===== config.mk =====
export PLATFORM = ihp-sg13g2
export DESIGN_NAME = ysyx_22051013_ifu_fetch_flat
export DESIGN_NICKNAME = d
export VERILOG_FILES = /design/src/rtl/ysyx_22051013_ifu_fetch_if.sv /design/src/rtl/ysyx_22051013_ifu_fetch.sv /design/src/flat_wrapper.sv
export SDC_FILE = /design/constraint.sdc
export NUM_CORES = 1
export LEC_CHECK = 0
export BUFFER_PORTS_ARGS = -buffer_cell sg13g2_buf_2
export CAP_MARGIN = 20
export CORE_MARGIN = 17
export CORE_UTILIZATION = 53
export CTS_CLUSTER_SIZE = 4
export DETAILED_ROUTE_END_ITERATION = 10
export PLACE_DENSITY = 0.82
export SLEW_MARGIN = 20
export SYNTH_ARGS = -nofsm -noshare
export SYNTH_HDL_FRONTEND = slang
export SYNTH_SLANG_ARGS = --single-unit
export TNS_END_PERCENT = 100

===== constraint.sdc =====
create_clock -name clk -period 1.7 [get_ports clk]
set_input_delay 0.255 -clock clk [delete_from_list [all_inputs] [get_ports clk]]
set_output_delay 0.255 -clock clk [all_outputs]
set_load 0.02 [all_outputs]

===== src/rtl/ysyx_22051013_ifu_fetch_if.sv =====
// Fetch-stage bus: imem request/response, execute redirect and decode output buffer.
// The master modport is the fetch unit; slave is the surrounding pipeline/memory.
interface ysyx_22051013_ifu_fetch_if #(
    parameter int XLEN = 64,
    parameter int ILEN = 32
);
    logic            imem_req_valid;
    logic            imem_req_ready;
    logic [XLEN-1:0] imem_addr;
    logic            imem_rsp_valid;
    logic [ILEN-1:0] imem_rsp_data;
    logic            redirect_valid;
    logic [XLEN-1:0] redirect_pc;
    logic            inst_valid;
    logic [ILEN-1:0] inst;
    logic [XLEN-1:0] inst_pc;
    logic            inst_misalign;
    logic            id_ready;

    modport master (
        output imem_req_valid, imem_addr, inst_valid, inst, inst_pc, inst_misalign,
        input  imem_req_ready, imem_rsp_valid, imem_rsp_data, redirect_valid, redirect_pc, id_ready
    );

    modport slave (
        input  imem_req_valid, imem_addr, inst_valid, inst, inst_pc, inst_misalign,
        output imem_req_ready, imem_rsp_valid, imem_rsp_data, redirect_valid, redirect_pc, id_ready
    );
endinterface


===== src/rtl/ysyx_22051013_ifu_fetch.sv =====
// Instruction fetch: one outstanding imem request, single-entry output buffer,
// redirects squash the buffer and kill any in-flight response.
module ysyx_22051013_ifu_fetch #(
    parameter int              XLEN     = 64,
    parameter int              ILEN     = 32,
    parameter logic [XLEN-1:0] RESET_PC = 64'h0000_0000_8000_0000
) (
    input  logic clk,
    input  logic rst,
    ysyx_22051013_ifu_fetch_if.master bus
);
    localparam logic [0:0] S_REQ  = 1'b0;
    localparam logic [0:0] S_WAIT = 1'b1;
    localparam logic [ILEN-1:0] NOP = 32'h0000_0013;

    logic [0:0]      state_q, state_d;
    logic [XLEN-1:0] pc_q, pc_d;
    logic            kill_q, kill_d;
    logic            inst_valid_q, inst_valid_d;
    logic [ILEN-1:0] inst_q, inst_d;
    logic [XLEN-1:0] inst_pc_q, inst_pc_d;
    logic            misalign_q, misalign_d;
    logic            req_valid;

    // Request only when the buffer will have room at the next edge; never
    // depends on the response side.
    assign req_valid = (state_q == S_REQ) && (!inst_valid_q || bus.id_ready)
                       && !bus.redirect_valid && !rst;

    assign bus.imem_req_valid = req_valid;
    assign bus.imem_addr      = pc_q;
    assign bus.inst_valid     = inst_valid_q;
    assign bus.inst           = inst_q;
    assign bus.inst_pc        = inst_pc_q;
    assign bus.inst_misalign  = inst_valid_q & misalign_q;

    always_comb begin
        state_d      = state_q;
        pc_d         = pc_q;
        kill_d       = kill_q;
        inst_valid_d = inst_valid_q;
        inst_d       = inst_q;
        inst_pc_d    = inst_pc_q;
        misalign_d   = misalign_q;

        if (inst_valid_q && bus.id_ready) inst_valid_d = 1'b0;

        if (bus.redirect_valid) begin
            pc_d         = bus.redirect_pc;
            inst_valid_d = 1'b0;
            if (state_q == S_WAIT) begin
                if (bus.imem_rsp_valid) begin
                    kill_d  = 1'b0;
                    state_d = S_REQ;
                end else begin
                    kill_d  = 1'b1;
                end
            end
        end else begin
            case (state_q)
                S_REQ: begin
                    if (req_valid && bus.imem_req_ready) state_d = S_WAIT;
                end
                default: begin
                    if (bus.imem_rsp_valid) begin
                        state_d = S_REQ;
                        if (kill_q) begin
                            kill_d = 1'b0;
                        end else begin
                            inst_d       = bus.imem_rsp_data;
                            inst_pc_d    = pc_q;
                            misalign_d   = |pc_q[1:0];
                            inst_valid_d = 1'b1;
                            pc_d         = pc_q + XLEN'(4);
                        end
                    end
                end
            endcase
        end
    end

    always_ff @(posedge clk) begin
        if (rst) begin
            state_q      <= S_REQ;
            pc_q         <= RESET_PC;
            kill_q       <= 1'b0;
            inst_valid_q <= 1'b0;
            inst_q       <= NOP;
            inst_pc_q    <= '0;
            misalign_q   <= 1'b0;
        end else begin
            state_q      <= state_d;
            pc_q         <= pc_d;
            kill_q       <= kill_d;
            inst_valid_q <= inst_valid_d;
            inst_q       <= inst_d;
            inst_pc_q    <= inst_pc_d;
            misalign_q   <= misalign_d;
        end
    end
endmodule

===== src/flat_wrapper.sv =====
// flat-port wrapper written by rule: the top's interface ports become plain ports
module ysyx_22051013_ifu_fetch_flat 
#(
    parameter int              XLEN     = 64,
    parameter int              ILEN     = 32,
    parameter logic [XLEN-1:0] RESET_PC = 64'h0000_0000_8000_0000
)
  (clk, rst, bus_imem_req_valid, bus_imem_addr, bus_inst_valid, bus_inst, bus_inst_pc, bus_inst_misalign, bus_imem_req_ready, bus_imem_rsp_valid, bus_imem_rsp_data, bus_redirect_valid, bus_redirect_pc, bus_id_ready);
  ysyx_22051013_ifu_fetch_if #(.XLEN(XLEN), .ILEN(ILEN)) bus_i ();
  input  logic clk;
  input  logic rst;
  output wire logic [$bits(bus_i.imem_req_valid)-1:0] bus_imem_req_valid;
  output wire logic [$bits(bus_i.imem_addr)-1:0] bus_imem_addr;
  output wire logic [$bits(bus_i.inst_valid)-1:0] bus_inst_valid;
  output wire logic [$bits(bus_i.inst)-1:0] bus_inst;
  output wire logic [$bits(bus_i.inst_pc)-1:0] bus_inst_pc;
  output wire logic [$bits(bus_i.inst_misalign)-1:0] bus_inst_misalign;
  input wire logic [$bits(bus_i.imem_req_ready)-1:0] bus_imem_req_ready;
  input wire logic [$bits(bus_i.imem_rsp_valid)-1:0] bus_imem_rsp_valid;
  input wire logic [$bits(bus_i.imem_rsp_data)-1:0] bus_imem_rsp_data;
  input wire logic [$bits(bus_i.redirect_valid)-1:0] bus_redirect_valid;
  input wire logic [$bits(bus_i.redirect_pc)-1:0] bus_redirect_pc;
  input wire logic [$bits(bus_i.id_ready)-1:0] bus_id_ready;
  assign bus_imem_req_valid = bus_i.imem_req_valid;
  assign bus_imem_addr = bus_i.imem_addr;
  assign bus_inst_valid = bus_i.inst_valid;
  assign bus_inst = bus_i.inst;
  assign bus_inst_pc = bus_i.inst_pc;
  assign bus_inst_misalign = bus_i.inst_misalign;
  assign bus_i.imem_req_ready = bus_imem_req_ready;
  assign bus_i.imem_rsp_valid = bus_imem_rsp_valid;
  assign bus_i.imem_rsp_data = bus_imem_rsp_data;
  assign bus_i.redirect_valid = bus_redirect_valid;
  assign bus_i.redirect_pc = bus_redirect_pc;
  assign bus_i.id_ready = bus_id_ready;
  ysyx_22051013_ifu_fetch #(.XLEN(XLEN), .ILEN(ILEN), .RESET_PC(RESET_PC)) u_core (.clk(clk), .rst(rst), .bus(bus_i));
endmodule

; Word level (Yosys, flattened, before mapping)
; Cells that the tools add are included.
[word_totals]
ff_bits = 164
output_inout_bits = 163
wordCells = 46
[op_classes]
n_addsub = 1
eq_ne = 1
n_mux = 17
bitwise_logic = 4
reduce_logical = 16
[ops]
columns = cell, count
row1 = 64-bit two-way mux, 4
row2 = 64-bit by 3-bit adder with 64-bit output (second input constant), 1
row3 = 1-bit two-way mux, 13
row4 = 1-bit logical AND, 5
row5 = 4-bit AND reduction, 1
row6 = 2-bit nonzero test, 2
row7 = 2-bit OR reduction, 2
row8 = 1-bit logical NOT, 3
row9 = 1-bit NOT, 3
row10 = 3-bit AND reduction, 1
row11 = 2-bit inequality test (second input constant), 1
row12 = 2-bit AND reduction, 1
row13 = 1-bit bitwise AND, 1
row14 = 1-bit logical OR, 1

; Depth between registers and ports, before layout
; Gate-level depths: netlist of the first run.
[logic_depth]
word_depth = 9
ltp_mapped = 8
mapped_depth_nobuf = 5

; Least setup slack after synthesis of the first run
; OpenSTA, ideal clock, no wires.
[synth_timing]
path_kind = register to register
startpoint = register u_core.pc_q[36] (netlist: u_core.bus.imem_addr[36])
endpoint = register u_core.pc_q[56] (netlist: u_core.bus.imem_addr[56])
t_arrival_ps = 1350
path_slack_ps = 220
stages_incl_launch_ff = 9
path_buffers = 3
synth_period_minus_slack_ps = 1480
path_cell_list = dfrbpq_1 > buf_8 > and4_1 > buf_4 > nand4_1 > nor4_2 > buf_8 > and4_1 > nor4_2
[synth_via]
elab_chain_len = 5
[synth_rtl]
columns = element, line
row1 = "start, declared", ysyx_22051013_ifu_fetch.sv:17  ; logic [XLEN-1:0] pc_q, pc_d;
row2 = "start signal, assigned", ysyx_22051013_ifu_fetch.sv:93  ; pc_q <= pc_d;
row3 = 64-bit by 3-bit adder with 64-bit output, ysyx_22051013_ifu_fetch.sv:74  ; pc_d = pc_q + XLEN'(4);
row4 = 64-bit two-way mux, ysyx_22051013_ifu_fetch.sv:67  ; if (kill_q) begin
row5 = 64-bit two-way mux, ysyx_22051013_ifu_fetch.sv:65  ; if (bus.imem_rsp_valid) begin
row6 = 64-bit two-way mux, ysyx_22051013_ifu_fetch.sv:60  ; case (state_q)
row7 = 64-bit two-way mux, ysyx_22051013_ifu_fetch.sv:48  ; if (bus.redirect_valid) begin
; No other way between the ends. The select of a mux whose other input is x is not followed.
; A chain may end at the register's enable or synchronous reset.

; Worst setup path in the final report of the first run
[layout_timing]
startpoint = register u_core.pc_q[31] (netlist: u_core.bus.imem_addr[31])
endpoint = register u_core.pc_q[37] (netlist: u_core.bus.imem_addr[37])
; Same word-level chain as after synthesis.

==> results of run 1 <==
[area by class of cell]
class / count / area (sq um)
inverters: 26 / 142
fillers: 1310 / 7400
clock inverters: 4 / 21.8
multi-input cells: 675 / 6380
clock buffers: 49 / 1500
flip-flops and latches: 164 / 8030
tie cells: 164 / 1190
repair buffers: 393 / 3430
[cells by family after synthesis]
| logic type | Yosys count | share of synthesized area (%) |
|---|---|---|
| other | 1 | 0.0477 |
| xor gates and xnor gates | 22 | 2.10 |
| muxes | 11 | 1.31 |
| and+or+nand+nor | 461 | 26.7 |
| buffers and inverters | 110 | 5.56 |
| AOI/OAI and AO/OA | 181 | 11.5 |
| DFF | 164 | 52.8 |
[worst reg2reg max path: cells and delay by family (launching register included)]
kind | cells | stage delay, ns
simple gates | 4 | 0.92
flops | 1 | 0.27
compound gates | 1 | 0.14
buf+inv | 1 | 0.20
[layer usage]
layer / vias to the layer above / wire (microns)
Metal1: 4241 / -
Metal2: 3815 / 20200
Metal3: 219 / 16700
Metal4: 0 / 1130
Metal5: - / 0
[power groups by stage]
stage          sequential, mW  clock [mW]  combinational, mW
3_3_place_gp             5.47           0              0.551
5_1_grt                  5.44        4.30              0.632
2_1_floorplan            5.50           0              0.256
3_5_place_dp             5.47           0              0.563
6_report                 5.43        4.09              0.575
4_1_cts                  5.43        4.12              0.567
[path summary, 6_finish.rpt]
check | from | to | slack [ns] | cells past startpoint
setup reg to reg | u_core.bus.imem_addr[31] | u_core.bus.imem_addr[37] | 0.01 | 6
setup / recovery | u_core.bus.imem_addr[31] | u_core.bus.imem_addr[37] | 0.01 | 6
hold / removal | bus_imem_rsp_data[23] | u_core.bus.inst[23] | 0.06 | 3
hold reg to reg | u_core.kill_q | u_core.kill_q | 0.29 | 2
[synth_stat cells (all sizes together), types with 18 or more instances]
cell type and number:
nor3 26, and4 18, inv 26, a21oi 143
buf 84, nand2 229, nor2 53, nand3 30
nor4 35, dfrbpq 164, o21ai 29
[what timing repair did]
item,4_1_cts,5_1_grt
hold buffers,0,0
endpoints found under the setup margin,0,23
setup buffers,0,7
gates resized for setup,0,6
[registers in the layout, indices dropped and copies added (netlist names)]
name,cells
u_core.bus.imem_addr,64
u_core.bus.inst_pc,64
u_core.bus.inst,32
u_core.bus.inst_valid,1
u_core.kill_q,1
u_core.misalign_q,1
u_core.state_q,1
==> flow_metrics.tcl, run 1 <==
set metrics [dict create \
    fp-row-count 44 \
    drv_fanout 1 \
    ys_warn_count 1 \
    gp_congestion 0.545 \
    grt_use_metal4_pct 0.140 \
    grt_pass1_vias 8483 \
    ant_nets 0 \
    clock_tree.buffer_depth 3 \
    comb_power_share_pct 5.7 \
    path_clk_slew_ns 0.03 \
    dp_cells 1415 \
    die_area_sq_um 41400 \
    relSlewSlack_pct 84.5 \
    syn_area_per_cell_sq_um 16.0 \
    firstDrtPassIters 5 \
    synth.cell_area_sq_um 15200 \
    avgRoutedWirePerCell_microns 25.8 \
    grt-busiest-layer "Metal2" \
    critPathRequiredTime_ns 1.91 \
    die_y_microns 203 \
    violations "fanout limit" \
    crit_chain "nand4_1 > or4_1 > buf_1 > nor3_2 > a21oi_1 > nor4_1" \
    synth-seq-area-share_pct 52.8 \
    cts_tree "done" \
    postLayoutCoreUtil_pct 73.7 \
    post-route-period-util_pct 99.4 \
    gr-total-overflow 0 \
    die_w_microns 203 \
    grt_pass1_wl_mm 58.1 \
    hold_viol_final 0 \
    clkPwrFrac_pct 40.5 \
    drv_slew 0 \
    final_cell_mix "buf_2 (279), nand2_1 (229), dfrbpq_1 (164), tiehi (164), a21oi_1 (131)" \
    leakage_nw 586 \
    hpwl_mm 29.6 \
    seqPwrFrac_pct 53.8 \
    final_area_sq_um 20700 \
    cts_max_level 5 \
    antenna_found_initial 0 \
    gr-usage-metal3_pct 18.7 \
    cts_made_buffers 49 \
    clock.fmax_mhz 592 \
    power_mw 10.1 \
    grt_use_metal2_pct 30.5 \
    antenna-diode-count 0 \
    place_area_sq_um 19100 \
    cp_top_family "simple AND/OR/NAND/NOR gates" \
    cts_root_buf "buf_8" \
    cp_slowest_cell "dfrbpq_1" \
    crit_path_max_incr_delay_ns 0.27 \
    worst_slack_ns 0.0105 \
    drive_gt1_share_pct 24.6 \
    critPathLaunchType "flop" \
    synth_area_leaders "dfrbpq_1 (53%), nand2_1 (11%), a21oi_1 (7.8%), buf_1 (3.2%), nor2_1 (2.5%)" \
    worst_ep_arrival_time_ns 1.90 \
    drc_errors 0 \
    grt_max_degree 17 \
    num_tap_cells 0 \
    crit_fanout 7 \
    numClockSinks 164 \
    internal_power_mw 8.36 \
    rsz0062_at_grt "yes" \
    holdCritPathClass "input port to flop" \
    synth_largest_area_cell "dfrbpq_1" \
    switching_share_pct 17.2 \
    grtUsageTotal_pct 12.0 \
    synth_top_area_share_pct 52.8 \
    status "finished, violations left" \
    num_vias 8275 \
    clock_latency_ns 0.37 \
    coreArea_sq_um 28100 \
    yosys_most_used_dff "dfrbpq_1" \
    crit_type "flop to flop" \
    cp_num_buf_inv 1 \
    io_buffers 264 \
    peakVddDrop_mv 17.2 \
    ioPinCount 265 \
    netSwitchingPower_mw 1.74 \
    final-setup-viol-count 0 \
    viasPerCell 5.61 \
    power.density_nw_per_um2 488 \
    drt_iter0_drc 590 \
    syn_inst 950 \
    ys_seq_elements 164 \
    area_growth_pct 36.1 \
    synth.distinct_cells 33 \
    holdWs_ns 0.0596 \
    mostFrequentLayoutCell "buf_2" \
    initial_core_util_pct 54.1 \
    wirelength_mm 38.0 \
    fin_tns_setup_ns 0 \
    fin_worst_skew_ns 0.00841 \
    maxCapViolations 0 \
    dp_slack_ns 0.0663 \
    endpoint_kind "flop" \
    worst_slew_pin_slew_ns 0.388 \
    final_cell_count_no_fill 1475 \
    finalWorstPathRequiredPeriod_ns 1.69 \
    fin_nets 1575 \
]
No activity file was read; power rests on OpenSTA's default activity.
==> run 2: changes to the inputs <==
--- a/config.mk
+++ b/config.mk
@@ -12,6 +12,7 @@
 export CTS_CLUSTER_SIZE = 4
 export DETAILED_ROUTE_END_ITERATION = 10
 export PLACE_DENSITY = 0.82
+export RECOVER_POWER = 50
 export SLEW_MARGIN = 20
 export SYNTH_ARGS = -nofsm -noshare
 export SYNTH_HDL_FRONTEND = slang
==> run 2 against run 1 <==
The flow still finishes with violations (fanout limit). Fmax fell by 0.12%. Final area down 1.4%. Register-to-register slack is essentially flat. Routed wire length decreased by 0.57%. Core utilization decreased by 1.0 points. Sequential cell count stayed put. Critical path depth increased by 1. Clock power about the same. Sequential power barely moved. Worst hold slack better by 0.0012 ns. Critical path type unchanged.
==> flow_metrics.tcl, run 2 (synthesis gave the netlist of run 1 again) <==
set metrics [dict create \
    status "finished, violations left" \
    violations "fanout limit" \
    place_area_sq_um 19100 \
    die_area_sq_um 41400 \
    post-route-period-util_pct 99.5 \
    firstDrtPassIters 5 \
    r2r_cells 7 \
    ant_nets 0 \
    antenna_found_initial 0 \
    worst_ep_arrival_time_ns 1.93 \
    crit_type "flop to flop" \
    grtUsageTotal_pct 12.0 \
    holdCritPathClass "input port to flop" \
    peakVddDrop_mv 16.0 \
    coreArea_sq_um 28100 \
    cts_max_level 5 \
    final_area_sq_um 20400 \
    gp_congestion 0.545 \
    wirelength_mm 37.8 \
    maxCapViolations 0 \
    viasPerCell 5.60 \
    min_from "bus_imem_rsp_data[23]" \
    clock_latency_ns 0.37 \
    endpoint_kind "flop" \
    cts_made_buffers 49 \
    fp-row-count 44 \
    hpwl_mm 29.6 \
    fin_nets 1575 \
    r2r_end "u_core.bus.imem_addr[37]" \
    num_vias 8264 \
    hold_viol_final 0 \
    cts_tree "done" \
    rsz0062_at_grt "yes" \
    power.density_nw_per_um2 493 \
    relSlewSlack_pct 84.9 \
    cts_root_buf "buf_8" \
    grt_pass1_wl_mm 58.1 \
    final-setup-viol-count 0 \
    drv_slew 0 \
    die_y_microns 203 \
    gr-total-overflow 0 \
    drive_gt1_share_pct 14.0 \
    antenna-diode-count 0 \
    mostFrequentLayoutCell "buf_1" \
    clock_tree.buffer_depth 3 \
    path_clk_slew_ns 0.03 \
    area_growth_pct 34.2 \
    drv_fanout 1 \
    r2r_slack_ns 0.008 \
    drt_iter0_drc 652 \
    r2r-start "u_core.bus.imem_addr[31]" \
    critPathRequiredTime_ns 1.94 \
    critPathLaunchType "flop" \
    numClockSinks 164 \
    holdBufCountCts 0 \
    min_path_cells 3 \
    die_w_microns 203 \
    crit_fanout 7 \
    num_tap_cells 0 \
    leakage_nw 581 \
    ioPinCount 265 \
    worst_slew_pin_slew_ns 0.378 \
    min_to "u_core.bus.inst[23]" \
    grt_max_degree 17 \
    drc_errors 0 \
    finalWorstPathRequiredPeriod_ns 1.69 \
    clock.fmax_mhz 591 \
    final_cell_mix "buf_1 (264), nand2_1 (229), dfrbpq_1 (164), tiehi (164), a21oi_1 (131)" \
    initial_core_util_pct 54.1 \
    avgRoutedWirePerCell_microns 25.6 \
    grt_pass1_vias 8483 \
    io_buffers 264 \
    fin_worst_skew_ns 0.00812 \
    power_mw 10.1 \
]
## run 2: cell types whose count changed in the layout (fill, tap and decap cells not counted)
cell,change
buf_1,+156
buf_2,-156
## run 2: where the power goes
part	switching, mW	internal [mW]	total [mW]
clock network	1.29	2.80	4.09
logic	0.345	0.209	0.554
registers	0.0897	5.34	5.43
total	1.73	8.34	10.1
## run 2: timing repair
item                                   in CTS  in global routing
setup buffers                               0                  7
resized for setup                           0                  6
endpoints found under the hold margin       0                  0
setup endpoints to repair                   0                 23
## run 2: how the worst max path moves through the flow
| stage | startpoint | endpoint | slack (ns) | cells past startpoint |
|---|---|---|---|---|
| 2_1_floorplan | u_core.bus.imem_addr[36] | u_core.bus.imem_addr[56] | 0.22 | 8 |
| 3_3_place_gp | bus_imem_rsp_valid | u_core.bus.imem_addr[27] | 0.1 | 8 |
| 3_5_place_dp | bus_imem_rsp_valid | u_core.bus.imem_addr[44] | 0.07 | 7 |
| 4_1_cts | u_core.bus.imem_addr[30] | u_core.bus.imem_addr[37] | 0.04 | 6 |
| 5_1_grt | u_core.bus.imem_addr[31] | u_core.bus.imem_addr[37] | -0.07 | 7 |
| 6_report | u_core.bus.imem_addr[31] | u_core.bus.imem_addr[37] | 0.008 | 7 |
## run 2: metal layers
layer	part of all wire [%]	up-vias	global-route usage (%)	wire [microns]
Metal1	-	4238	-	-
Metal2	52	3777	30.5	19700
Metal3	44	247	18.7	16600
Metal4	3.7	2	0.140	1420
Metal5	0.021	-	0	8
## run 2: final cells by class
cell class / count / area (sq um)
Inverter: 26 / 142
Fill cell: 1395 / 7680
Sequential cell: 164 / 8030
Clock inverter: 4 / 21.8
Timing Repair Buffer: 393 / 3150
Multi-Input combinational cell: 675 / 6380
Tie cell: 164 / 1190
Clock buffer: 49 / 1500
## run 2: through the flow
| stage | cells | setup TNS (ns) | worst slack [ns] | hold slack (ns) | util, % |
|---|---|---|---|---|---|
| 2_1_floorplan | 1113 | 0 | 0.220 | 0.259 | - |
| 3_3_place_gp | 1415 | 0 | 0.0994 | 0.272 | 67.9 |
| 3_5_place_dp | 1415 | 0 | 0.0663 | 0.283 | 67.9 |
| 4_1_cts | 1468 | 0 | 0.0422 | 0.0323 | 73.3 |
| 5_1_grt | 1475 | -0.159 | -0.0662 | 0.0327 | 72.7 |
| 6_report | 1475 | 0 | 0.00842 | 0.0609 | 72.7 |
## run 2: critical path: stages, from the launching register on
cell	delay (ns)
dfrbpq_1	0.26
nand4_1	0.22
or4_1	0.27
buf_1	0.20
nor3_2	0.25
buf_1	0.13
and4_1	0.17
nor4_1	0.05
==> run 3: changes to the inputs <==
--- a/config.mk
+++ b/config.mk
@@ -13,6 +13,7 @@
 export DETAILED_ROUTE_END_ITERATION = 10
 export PLACE_DENSITY = 0.82
 export RECOVER_POWER = 50
+export SETUP_SLACK_MARGIN = 0.3
 export SLEW_MARGIN = 20
 export SYNTH_ARGS = -nofsm -noshare
 export SYNTH_HDL_FRONTEND = slang
==> constraint.sdc (replaced) <==
create_clock -name clk -period 1.77 [get_ports clk]
set_input_delay 0 -clock clk [delete_from_list [all_inputs] [get_ports clk]]
set_output_delay 0 -clock clk [all_outputs]
set_load 0.02 [all_outputs]
==> run 3 against run 2 <==
The flow still finishes with violations (fanout limit). Non-clock buffer count up 150. Fmax up 5.8%. Sequential power shrank 4%. Core utilization grew 9.5 points. Sequential cell count is the same. Clock-buffer cell count rose by 1. Critical path type unchanged. Largest cell class unchanged. Highest routed layer unchanged.
==> flow_metrics.tcl, run 3 (synthesis gave the netlist of run 1 again) <==
set metrics [dict create \
    gr-total-overflow 0 \
    seqPwrFrac_pct 52.9 \
    crit_chain "nand4_1 > buf_1 > buf_1 > buf_1 > buf_1 > buf_2 > buf_2 > buf_2 > buf_2 > nor2_2 > nand4_1 > xor2_1 > a21oi_1" \
    final_cell_count_no_fill 1626 \
    mostFrequentLayoutCell "buf_1" \
    status "finished, violations left" \
    netSwitchingPower_mw 1.71 \
    viasPerCell 5.78 \
    cts_max_level 5 \
    path_clk_slew_ns 0.03 \
    antenna-diode-count 0 \
    fin_worst_skew_ns 0.00579 \
    num_tap_cells 0 \
    initial_core_util_pct 54.1 \
    r2r_end "u_core.bus.imem_addr[16]" \
    io_buffers 264 \
    r2r-start "u_core.bus.imem_addr[11]" \
    cp_slowest_cell "dfrbpq_2" \
    peakVddDrop_mv 10.1 \
    cts_made_buffers 49 \
    crit_type "flop to flop" \
    coreArea_sq_um 28100 \
    endpoint_kind "flop" \
    area_growth_pct 51.8 \
    postLayoutCoreUtil_pct 82.2 \
    drc_errors 0 \
    firstDrtPassIters 4 \
    multi_input_area_sq_um 6700 \
    power_mw 9.87 \
    maxCapViolations 0 \
    clock_tree.buffer_depth 3 \
    final-setup-viol-count 0 \
    internal_power_mw 8.16 \
    final_cell_mix "buf_1 (300), nand2_1 (228), tiehi (164)" \
    dp_cells 1410 \
    rsz0062_at_grt "yes" \
    switching_share_pct 17.3 \
    comb_power_share_pct 7.2 \
    seq_area_sq_um 8070 \
    fin_nets 1725 \
    drt_iter0_drc 603 \
    die_area_sq_um 41400 \
    worst_ep_arrival_time_ns 1.84 \
    r2r_cells 13 \
    crit_path_max_incr_delay_ns 0.20 \
    grt_max_degree 17 \
    num_vias 9399 \
    wirelength_mm 45.5 \
    die_w_microns 203 \
    r2r_slack_ns 0.17 \
    drive_gt1_share_pct 17.1 \
    critPathLaunchType "flop" \
    numClockSinks 164 \
    min_from "bus_imem_rsp_data[31]" \
    hpwl_mm 29.6 \
    min_path_cells 4 \
    ant_nets 0 \
    power.density_nw_per_um2 427 \
    relSlewSlack_pct 87.5 \
    min_to "u_core.bus.inst[31]" \
    avgRoutedWirePerCell_microns 28.0 \
    crit_fanout 5 \
    holdCritPathClass "input port to flop" \
    fp-row-count 44 \
    finalWorstPathRequiredPeriod_ns 1.60 \
    clkPwrFrac_pct 39.8 \
    antenna_found_initial 0 \
    grtUsageTotal_pct 13.7 \
    grt_pass1_vias 8981 \
    clock_latency_ns 0.37 \
    die_y_microns 203 \
    cts_tree "done" \
    fillCellCount 1096 \
    fin_tns_setup_ns 0 \
    drv_fanout 1 \
    clock.fmax_mhz 625 \
    drv_slew 0 \
    ioPinCount 265 \
    hold_viol_final 0 \
    worst_slew_pin_slew_ns 0.313 \
    gp_congestion 0.575 \
    grt_pass1_wl_mm 65.7 \
    violations "fanout limit" \
    critPathRequiredTime_ns 2.01 \
    post-route-period-util_pct 90.4 \
    cts_root_buf "buf_8" \
    leakage_nw 496 \
]
run 3: changes by cell type in the layout (fill, tap and decap cells not counted), sizes merged:
cell | before | now
buf | 442 | 490
dlygate4sd3 | 0 | 103
run 3: worst max-delay path: cells and delay by family, from the launching register on:
kind                   cells  cell delay (ns)
AO/OA/AOI/OAI              1             0.08
buffers and inverters      8             0.62
flip-flops                 1             0.20
AND/OR/NAND/NOR            3             0.44
XOR/XNOR                   1             0.14
run 3: worst max path at each step:
stage	from	endpoint	slack [ns]	depth (start not counted)
global route	u_core.bus.imem_addr[11]	u_core.bus.imem_addr[16]	0.07	13
floorplan	u_core.bus.imem_addr[4]	u_core.bus.imem_addr[56]	0.30	7
finish	u_core.bus.imem_addr[11]	u_core.bus.imem_addr[16]	0.17	13
global placement	u_core.bus.imem_addr[10]	u_core.bus.imem_addr[57]	0.20	7
CTS	u_core.bus.imem_addr[12]	u_core.bus.imem_addr[38]	0.29	7
detailed placement	u_core.bus.imem_addr[24]	u_core.bus.imem_addr[37]	0.13	7
run 3: cell type report:
type	count	share of cell area [%]
Clock buffer	50	6.55
Clock inverter	4	0.0943
Inverter	26	0.613
Multi-Input combinational cell	675	29.0
Sequential cell	164	35.0
Tie cell	164	5.16
Timing Repair Buffer	543	23.6
run 3: power groups by stage:
stage | sequential [mW] | combinational [mW] | clock (mW)
after floorplan | 5.29 | 0.246 | 0
after detailed placement | 5.26 | 0.529 | 0
final | 5.23 | 0.715 | 3.93
after CTS | 5.22 | 0.679 | 3.94
after global placement | 5.25 | 0.520 | 0
after global routing | 5.24 | 0.770 | 4.10
run 3: per-stage QoR:
| step | setup WS, ns | cell area, sq um | hold slack, ns |
|---|---|---|---|
| finish | 0.171 | 23100 | 0.184 |
| global placement | 0.202 | 19000 | 0.171 |
| CTS | 0.293 | 22500 | 0.155 |
| detailed placement | 0.130 | 19000 | 0.177 |
| global route | 0.0654 | 23100 | 0.154 |
| floorplan | 0.304 | 16400 | 0.106 |
run 3: per-layer routing:
metal / track usage [%] / wire length (microns) / vias up / part of all wire [%]
Metal1: - / - / 4545 / -
Metal2: 36.5 / 24600 / 4391 / 54
Metal3: 19.7 / 18000 / 458 / 40
Metal4: 0.859 / 2760 / 5 / 6.1
Metal5: 0 / 49 / - / 0.11
run 3: timing repair:
| action | in CTS | in global routing |
|---|---|---|
| setup buffers | 19 | 40 |
| endpoints found under the setup margin | 43 | 86 |
| hold endpoints to repair | 101 | 0 |
| pin swaps | 7 | 65 |
| resized for setup | 28 | 81 |
| hold buffers | 103 | 0 |
